## src/rtl/gpr_wbpipe.sv

```systemverilog
// General-purpose register file with a configurable write-back delay pipeline,
// youngest-first read forwarding and a kill that drops uncommitted writes.
module gpr_wbpipe #(
  parameter int XLEN      = 64,
  parameter int NREGS     = 32,
  parameter int NRD       = 2,
  parameter int WB_STAGES = 1,
  parameter int BYPASS_IN = 1,
  localparam int AW       = $clog2(NREGS)
) (
  input  logic                clock,
  input  logic                reset,
  input  logic                wb_en,
  input  logic [AW-1:0]       wb_addr,
  input  logic [XLEN-1:0]     wb_data,
  input  logic                kill,
  input  logic [NRD*AW-1:0]   rd_addr,
  output logic [NRD*XLEN-1:0] rd_data,
  output logic [1:0]          pend_cnt,
  output logic                commit_en,
  output logic [AW-1:0]       commit_addr,
  output logic [XLEN-1:0]     commit_data
);

  // Keep at least one stage slot so the arrays stay legal when WB_STAGES is 0.
  localparam int NS = (WB_STAGES > 0) ? WB_STAGES : 1;

  logic            stg_valid_r [NS];
  logic [AW-1:0]   stg_addr_r  [NS];
  logic [XLEN-1:0] stg_data_r  [NS];
  logic [XLEN-1:0] regs_r      [NREGS];

  logic            wr_req_s;
  logic            cmt_en_s;
  logic [AW-1:0]   cmt_addr_s;
  logic [XLEN-1:0] cmt_data_s;
  logic [1:0]      pend_nxt_s;
  logic [AW-1:0]   rd_ra_s     [NRD];
  logic            rd_hit_s    [NRD];
  logic [XLEN-1:0] rd_fwd_s    [NRD];

  assign wr_req_s = wb_en && (wb_addr != {AW{1'b0}});

  // Select the array write source: the input itself or the oldest stage.
  always_comb begin
    cmt_en_s   = 1'b0;
    cmt_addr_s = {AW{1'b0}};
    cmt_data_s = {XLEN{1'b0}};
    if (WB_STAGES == 0) begin
      cmt_en_s   = wr_req_s;
      cmt_addr_s = wb_addr;
      cmt_data_s = wb_data;
    end else begin
      cmt_en_s   = stg_valid_r[NS-1];
      cmt_addr_s = stg_addr_r[NS-1];
      cmt_data_s = stg_data_r[NS-1];
    end
  end

  // Next occupancy: the new write plus every stage that shifts down a slot.
  always_comb begin
    pend_nxt_s = 2'd0;
    if ((WB_STAGES > 0) && !kill) begin
      pend_nxt_s = {1'b0, wr_req_s};
      for (int s = 0; s < NS - 1; s++) begin
        pend_nxt_s = pend_nxt_s + {1'b0, stg_valid_r[s]};
      end
    end else begin
      pend_nxt_s = 2'd0;
    end
  end

  // Write-back delay stages; kill clears every valid including the new load.
  always_ff @(posedge clock or negedge reset) begin
    if (!reset) begin
      for (int s = 0; s < NS; s++) begin
        stg_valid_r[s] <= 1'b0;
        stg_addr_r[s]  <= {AW{1'b0}};
        stg_data_r[s]  <= {XLEN{1'b0}};
      end
    end else begin
      stg_valid_r[0] <= (WB_STAGES > 0) && wr_req_s && !kill;
      stg_addr_r[0]  <= wb_addr;
      stg_data_r[0]  <= wb_data;
      for (int s = 1; s < NS; s++) begin
        stg_valid_r[s] <= stg_valid_r[s-1] && !kill;
        stg_addr_r[s]  <= stg_addr_r[s-1];
        stg_data_r[s]  <= stg_data_r[s-1];
      end
    end
  end

  // Architectural register array; x0 is never a commit target.
  always_ff @(posedge clock or negedge reset) begin
    if (!reset) begin
      for (int i = 0; i < NREGS; i++) begin
        regs_r[i] <= {XLEN{1'b0}};
      end
    end else if (cmt_en_s) begin
      regs_r[cmt_addr_s] <= cmt_data_s;
    end
  end

  // Registered commit report and occupancy count.
  always_ff @(posedge clock or negedge reset) begin
    if (!reset) begin
      commit_en   <= 1'b0;
      commit_addr <= {AW{1'b0}};
      commit_data <= {XLEN{1'b0}};
      pend_cnt    <= 2'd0;
    end else begin
      commit_en   <= cmt_en_s;
      commit_addr <= cmt_en_s ? cmt_addr_s : {AW{1'b0}};
      commit_data <= cmt_en_s ? cmt_data_s : {XLEN{1'b0}};
      pend_cnt    <= pend_nxt_s;
    end
  end

  // Read ports: x0, then input forward, then youngest stage, then array.
  always_comb begin
    rd_data = {(NRD*XLEN){1'b0}};
    for (int p = 0; p < NRD; p++) begin
      rd_ra_s[p]  = rd_addr[p*AW +: AW];
      rd_hit_s[p] = 1'b0;
      rd_fwd_s[p] = {XLEN{1'b0}};
      // Scan oldest to youngest so the youngest match is the one that sticks.
      for (int s = NS - 1; s >= 0; s--) begin
        if (stg_valid_r[s] && (stg_addr_r[s] == rd_ra_s[p])) begin
          rd_hit_s[p] = 1'b1;
          rd_fwd_s[p] = stg_data_r[s];
        end else begin
          rd_hit_s[p] = rd_hit_s[p];
          rd_fwd_s[p] = rd_fwd_s[p];
        end
      end
      if (rd_ra_s[p] == {AW{1'b0}}) begin
        rd_data[p*XLEN +: XLEN] = {XLEN{1'b0}};
      end else if ((BYPASS_IN != 0) && wb_en && (wb_addr == rd_ra_s[p])) begin
        rd_data[p*XLEN +: XLEN] = wb_data;
      end else if (rd_hit_s[p]) begin
        rd_data[p*XLEN +: XLEN] = rd_fwd_s[p];
      end else begin
        rd_data[p*XLEN +: XLEN] = regs_r[rd_ra_s[p]];
      end
    end
  end

endmodule
```

## config.mk

```make
export PLATFORM = asap7
export DESIGN_NAME = gpr_wbpipe
export DESIGN_NICKNAME = d
export VERILOG_FILES = /design/src/rtl/gpr_wbpipe.sv
export SDC_FILE = /design/constraint.sdc
export NUM_CORES = 2
export LEC_CHECK = 0
export BUFFER_PORTS_ARGS = -buffer_cell BUFx2_ASAP7_75t_R
export CAP_MARGIN = 20
export CORE_UTILIZATION = 45
export CORNER = TC
export CTS_CLUSTER_SIZE = 14
export DETAILED_ROUTE_END_ITERATION = 6
export GPL_TIMING_DRIVEN = 0
export PLACE_DENSITY_LB_ADDON = 0.15
export SLEW_MARGIN = 20
export SYNTH_ARGS = -nofsm -noshare
export SYNTH_HDL_FRONTEND = slang
export SYNTH_SLANG_ARGS = --single-unit
```

## constraint.sdc

```tcl
# times in ps, capacitances in fF
create_clock -name clock -period 760 [get_ports clock]
set_clock_uncertainty 20 [all_clocks]
set_input_delay 228 -clock clock [delete_from_list [all_inputs] [get_ports clock]]
set_output_delay 228 -clock clock [all_outputs]
set_load 2 [all_outputs]
```

* After elaboration in Yosys (flattened, before gate mapping)
Index checks and enable logic that the tools add are counted.
** Cells by class
- Bitwise logic cells :: 3
- Magnitude comparators :: 4
- Divide/modulo/power cells :: 0
- Multiply operators :: 0
- Equality and inequality tests :: 4
- Add/subtract/negate cells :: 0
- Shift operators :: 0
- Reductions and logical operators :: 11
- Muxes and demuxes :: 22
** Operators by type and width (number)
- 2048-bit bitwise mux :: 1
- 64-bit two-way mux :: 14
- 64-bit binary-select mux with 5-bit select :: 2
- 64-bit demux with 5-bit select :: 1
- 5-bit equality test :: 4
- 6-bit greater-or-equal comparator (second input constant) :: 3
- 5-bit NOT with 6-bit output :: 3
- 5-bit logical NOT :: 2
- 1-bit logical AND :: 7
- 6-bit by 1-bit < comparator with 1-bit output (second input constant) :: 1
- 5-bit two-way mux :: 1
- 5-bit nonzero test :: 1
- 1-bit two-way mux :: 3
- 1-bit logical NOT :: 1
** Word-level totals
- Input bits :: 83
- Memories kept :: 0
- Bits in registers :: 2189
- Memory bits (read-only) :: 0
- RAM bits :: 0
- Latch bits :: 0
- Word-level logic and storage cells :: 83
- Output and inout bits :: 200

* Logic depth before layout (Yosys ltp)
- Word-level depth :: 7
- Mapped depth :: 11
- Depth with buffers taken out :: 7

* Least setup slack after synthesis
Ideal clock, no wire load.
- Kind :: input port to output port
- Start point :: input rd_addr[3]
- End point :: output rd_data[28]
- Cell stages on the path :: 9
- Slack :: 14.5 ps
- Arrival :: 497.5 ps
- Buffers on the path :: 2
- Data required time :: 512.0 ps
- Cell sequence :: BUFx3 > INVx3 > OA222x2 > AND4x1 > BUFx3 > NOR2x2 > OA211x2 > OA211x2 > OA21x2
** On the way
- Cells in the longest elaborated chain, start to end :: 7
- Elaborated cells between the ends (all ways) :: 14
** RTL lines
- start, declared :: line 17 : input logic [NRD*AW-1:0] rd_addr,
- 5-bit NOT with 6-bit output (not written as such) :: line 143 : rd_data[p*XLEN +: XLEN] = regs_r[rd_ra_s[p]];
- 64-bit binary-select mux with 5-bit select :: line 143
- 64-bit two-way mux (not written as such) (2 in series) :: line 143
- 64-bit two-way mux :: line 140 : end else if (rd_hit_s[p]) begin
- 64-bit two-way mux :: line 138 : end else if ((BYPASS_IN != 0) && wb_en && (wb_addr == rd_ra_s[p])) begin
- 64-bit two-way mux (*) :: line 136 : if (rd_ra_s[p] == {AW{1'b0}}) begin
- end, declared :: line 18 : output logic [NRD*XLEN-1:0] rd_data,
Every way passes the cells marked *; elsewhere a longest branch is shown, timed or not. The select of a mux whose other input is x is not followed.

* Worst setup path after layout
- Start point :: input rd_addr[6]
- End point :: output rd_data[70]
Same word-level chain as after synthesis.

==> flow_summary.yaml <==
status:
  outcome: "finished with violations"
  violations: "negative setup slack"
worst_setup_path:
  cp_max_fo: 10
  path_depth: 12
  crit_path_cell_trace: "BUFx12f -> BUFx12f -> BUFx12f -> BUFx12f -> BUFx12f -> OA211x2 -> OA21x2 -> OR4x1 -> AND3x1 -> AO21x1 -> AO21x2 -> BUFx6f"
  r2r-end: "regs_r[1626]"
  cp-endpoint: "rd_data[70]"
  slowest_delay_ps: 69
  path_buf_inv: 6
  crit_path_start: "rd_addr[6]"
  regToRegSetupSlack_ps: 238
  cp_top_family: "compound AO/OA/AOI/OAI gates"
  cpMostUsedCell: "BUFx12f"
  critPathArrivalTime_ps: 679
  cp.required_ps: 512
  cp_slowest_cell: "OA211x2"
  critPathKind: "in -> out"
  rr_worst_depth: 7
  setup.worst_path.end_class: "output port"
  startpoint_type: "primary input"
  reg2reg_from: "cmt_addr_s[2]"
finish:
  diodes: 0
  nNetsFinal: 18500
  stdcell_count: 19200
  drive_gt1_share_pct: 37.1
  areaGrowthSynthToFinish_pct: 20.0
timing:
  setup_viol: 128
  fmax_ghz: 1.08
  worst_pin_slew_ps: 240
  finalCritPeriodShare_pct: 122
  worst_slack_ps: -167
  rsz0062_at_grt: "true"
  slew-limit-headroom_pct: 24.9
  finalCriticalPeriod_ps: 927
  finalSetupTns_ps: -17239
  drv_slew: 0
  hold_viol_final: 0
  fin_hold_ws_ps: 33.2
logic_synthesis:
  synth-main-ff-cell: "DFFASRHQNx1"
  synth_seq_cells: 2188
  yosys-top-cells-area: "DFFASRHQNx1 (41%), NAND2x1 (11%), OA211x2 (10%), OA21x2 (8.3%), BUFx2 (5.3%)"
  synth_cell_types: 47
  yosysSeqAreaShare_pct: 41.2
  synth_top_area_share_pct: 41.2
  synth_most_common_cell: "NAND2x1"
  ys_warn_count: 1
  synth_area_mm2: 0.00201
  async_flop_share_pct: 100
  synth_top_area_cell: "DFFASRHQNx1"
  synthCells: 15100
  ys_top_cells_by_count: "NAND2x1 (2572), DFFASRHQNx1 (2188), OA211x2 (1750)"
  avgSynthCellArea_um2: 0.133
routing:
  vias: 228000
  wl_per_cell_um: 7.91
  drtAntennaViolNets: 0
  drc: 0
  vias_per_cell: 11.9
  wl_mm: 152
  drt_iter0_markers: 11200
  firstDrtPassIters: 6
cts:
  hold_buffers: 0
  path_clk_slew_ps: 13
  clock_sink_count: 2188
  root_buffer: "BUFx16f"
  cts_tree: "done"
  clock_path_buffers: 4
  cts-htree-levels: 4
  clkLatencyLatePin_ps: 142
  cts_buffers: 178
place:
  port_buffers: 276
  dp.cells: 18400
  gp_congestion: 0.921
  hpwl_mm: 109
global_routing:
  grt_overflow: 0
  grt_usage_pct: 36.1
  grt_pass1_wl_mm: 177
  grt_pass1_vias: 156000
  grt_max_degree: 86
floorplanning:
  pin_count: 283
  num_rows: 247
  core_area_mm2: 0.00446
  die_w_um: 68.9
  die_area_mm2: 0.00475
  start_util_pct: 45.2
  die_h_um: 68.9
power_and_ir_drop:
  irDropWorstVdd_mv: 2.73
  p_total_mw: 11.9
  total_leakage_power_nw: 1910
  power_density_mw_per_mm2: 4910
worst_hold_path:
  hp-class: "reg -> reg"
run:
  maxCapViolCount: 0
-- cell families after synthesis --
kind of cell	count (synthesis)	share of synthesized area [%]
AOI/OAI and AO/OA	5251	28.6
xor gates and xnor gates	15	0.120
buffers and inverters	2863	8.83
DFF	2188	41.2
other	2	0.00434
and+or+nand+nor	4818	21.3
-- worst min path at each step --
| stage | endpoint | slack (ps) | cells after the start | startpoint |
|---|---|---|---|---|
| floorplan | regs_r[1791] | 36 | 1 | regs_r[1791] |
| global placement | regs_r[1892] | 37 | 1 | regs_r[1892] |
| detailed placement | regs_r[1420] | 38 | 1 | regs_r[1420] |
| CTS | commit_data[28] | 31 | 1 | cmt_data_s[28] |
| global route | commit_data[28] | 35 | 1 | cmt_data_s[28] |
| finish | commit_data[28] | 33 | 1 | cmt_data_s[28] |
-- report_power, final --
| group | internal, mW | switching [mW] | leakage (nW) | total, mW |
|---|---|---|---|---|
| clock | 2.33 | 1.46 | 129 | 3.78 |
| combinational | 1.66 | 2.17 | 1420 | 3.83 |
| sequential | 3.55 | 0.697 | 360 | 4.25 |
-- cell usage in the layout (no fill, tap or decap), types with 17 or more instances in the layout --
cell type,n
OR3x1,389
AND2x2,273
AND3x1,770
TIEHIx1,2188
OR5x1,18
NOR2x1,225
AO22x1,17
BUFx4,17
BUFx24,196
AO32x1,104
BUFx6f,394
NAND2x2,33
OA211x2,1750
BUFx3,470
AOI211x1,70
OA33x2,42
AO21x1,674
OAI21x1,19
OR4x1,311
BUFx4f,126
OA21x2,1635
AO21x2,43
BUFx16f,19
AND4x1,19
AO221x1,23
BUFx12f,418
BUFx10,25
BUFx2,1080
DFFASRHQNx1,2188
OR4x2,44
AND2x4,28
AOI21x1,820
OR2x2,125
AO33x2,18
INVx1,1202
NAND2x1,2542
-- final cells by class --
cell class | instances | area (µm²)
Buffer | 1631 | 198
Inverter | 1212 | 53.6
Tap cell | 743 | 21.7
Timing Repair Buffer | 936 | 126
Clock inverter | 8 | 2.16
Multi-Input combinational cell | 10100 | 1010
Fill cell | 23700 | 2040
Tie cell | 2189 | 95.7
Clock buffer | 182 | 77.6
Sequential cell | 2188 | 829
-- worst register-to-register path, stage by stage, from the launching register on --
cell         delay (ps)
DFFASRHQNx1          66
BUFx2                48
INVx1                43
AND3x1               78
BUFx2                80
NAND2x1              55
BUFx2                67
AOI21x1              33
-- timing repair --
action                                 4_1_cts  5_1_grt
setup endpoints to repair                  128      128
setup buffers                              383      202
pin swaps                                  349      459
gates cloned                                35       21
endpoints found under the hold margin        0        0
gates resized for setup                   2641      604
-- sequential cells by signal (all words and copies together) (netlist names) --
register,flops
regs_r,2048
cmt_addr_s,5
cmt_data_s,64
pend_cnt,1
commit_addr,5
commit_en,1
commit_data,64
-- metal layers --
layer  vias to the layer above  track usage, %  wire length (µm)
M2                      115000            54.5             29000
M1                       56500               -                 -
M7                           -            2.72              2190
M5                        4925            28.9             20900
M3                       37600            53.3             51800
M4                       13900            37.0             36900
M6                         853            16.0             10800
-- metrics by stage --
step | util [%] | setup slack (ps) | instance area [µm²]
4_1_cts | 53.2 | -126 | 2370
6_report | 54.2 | -167 | 2420
3_3_place_gp | 48.3 | -4209 | 2150
5_1_grt | 54.2 | -133 | 2420
3_5_place_dp | 48.6 | -274 | 2170
2_1_floorplan | - | 14.5 | 2110
Note: power is estimated with default switching activity, not from simulation.
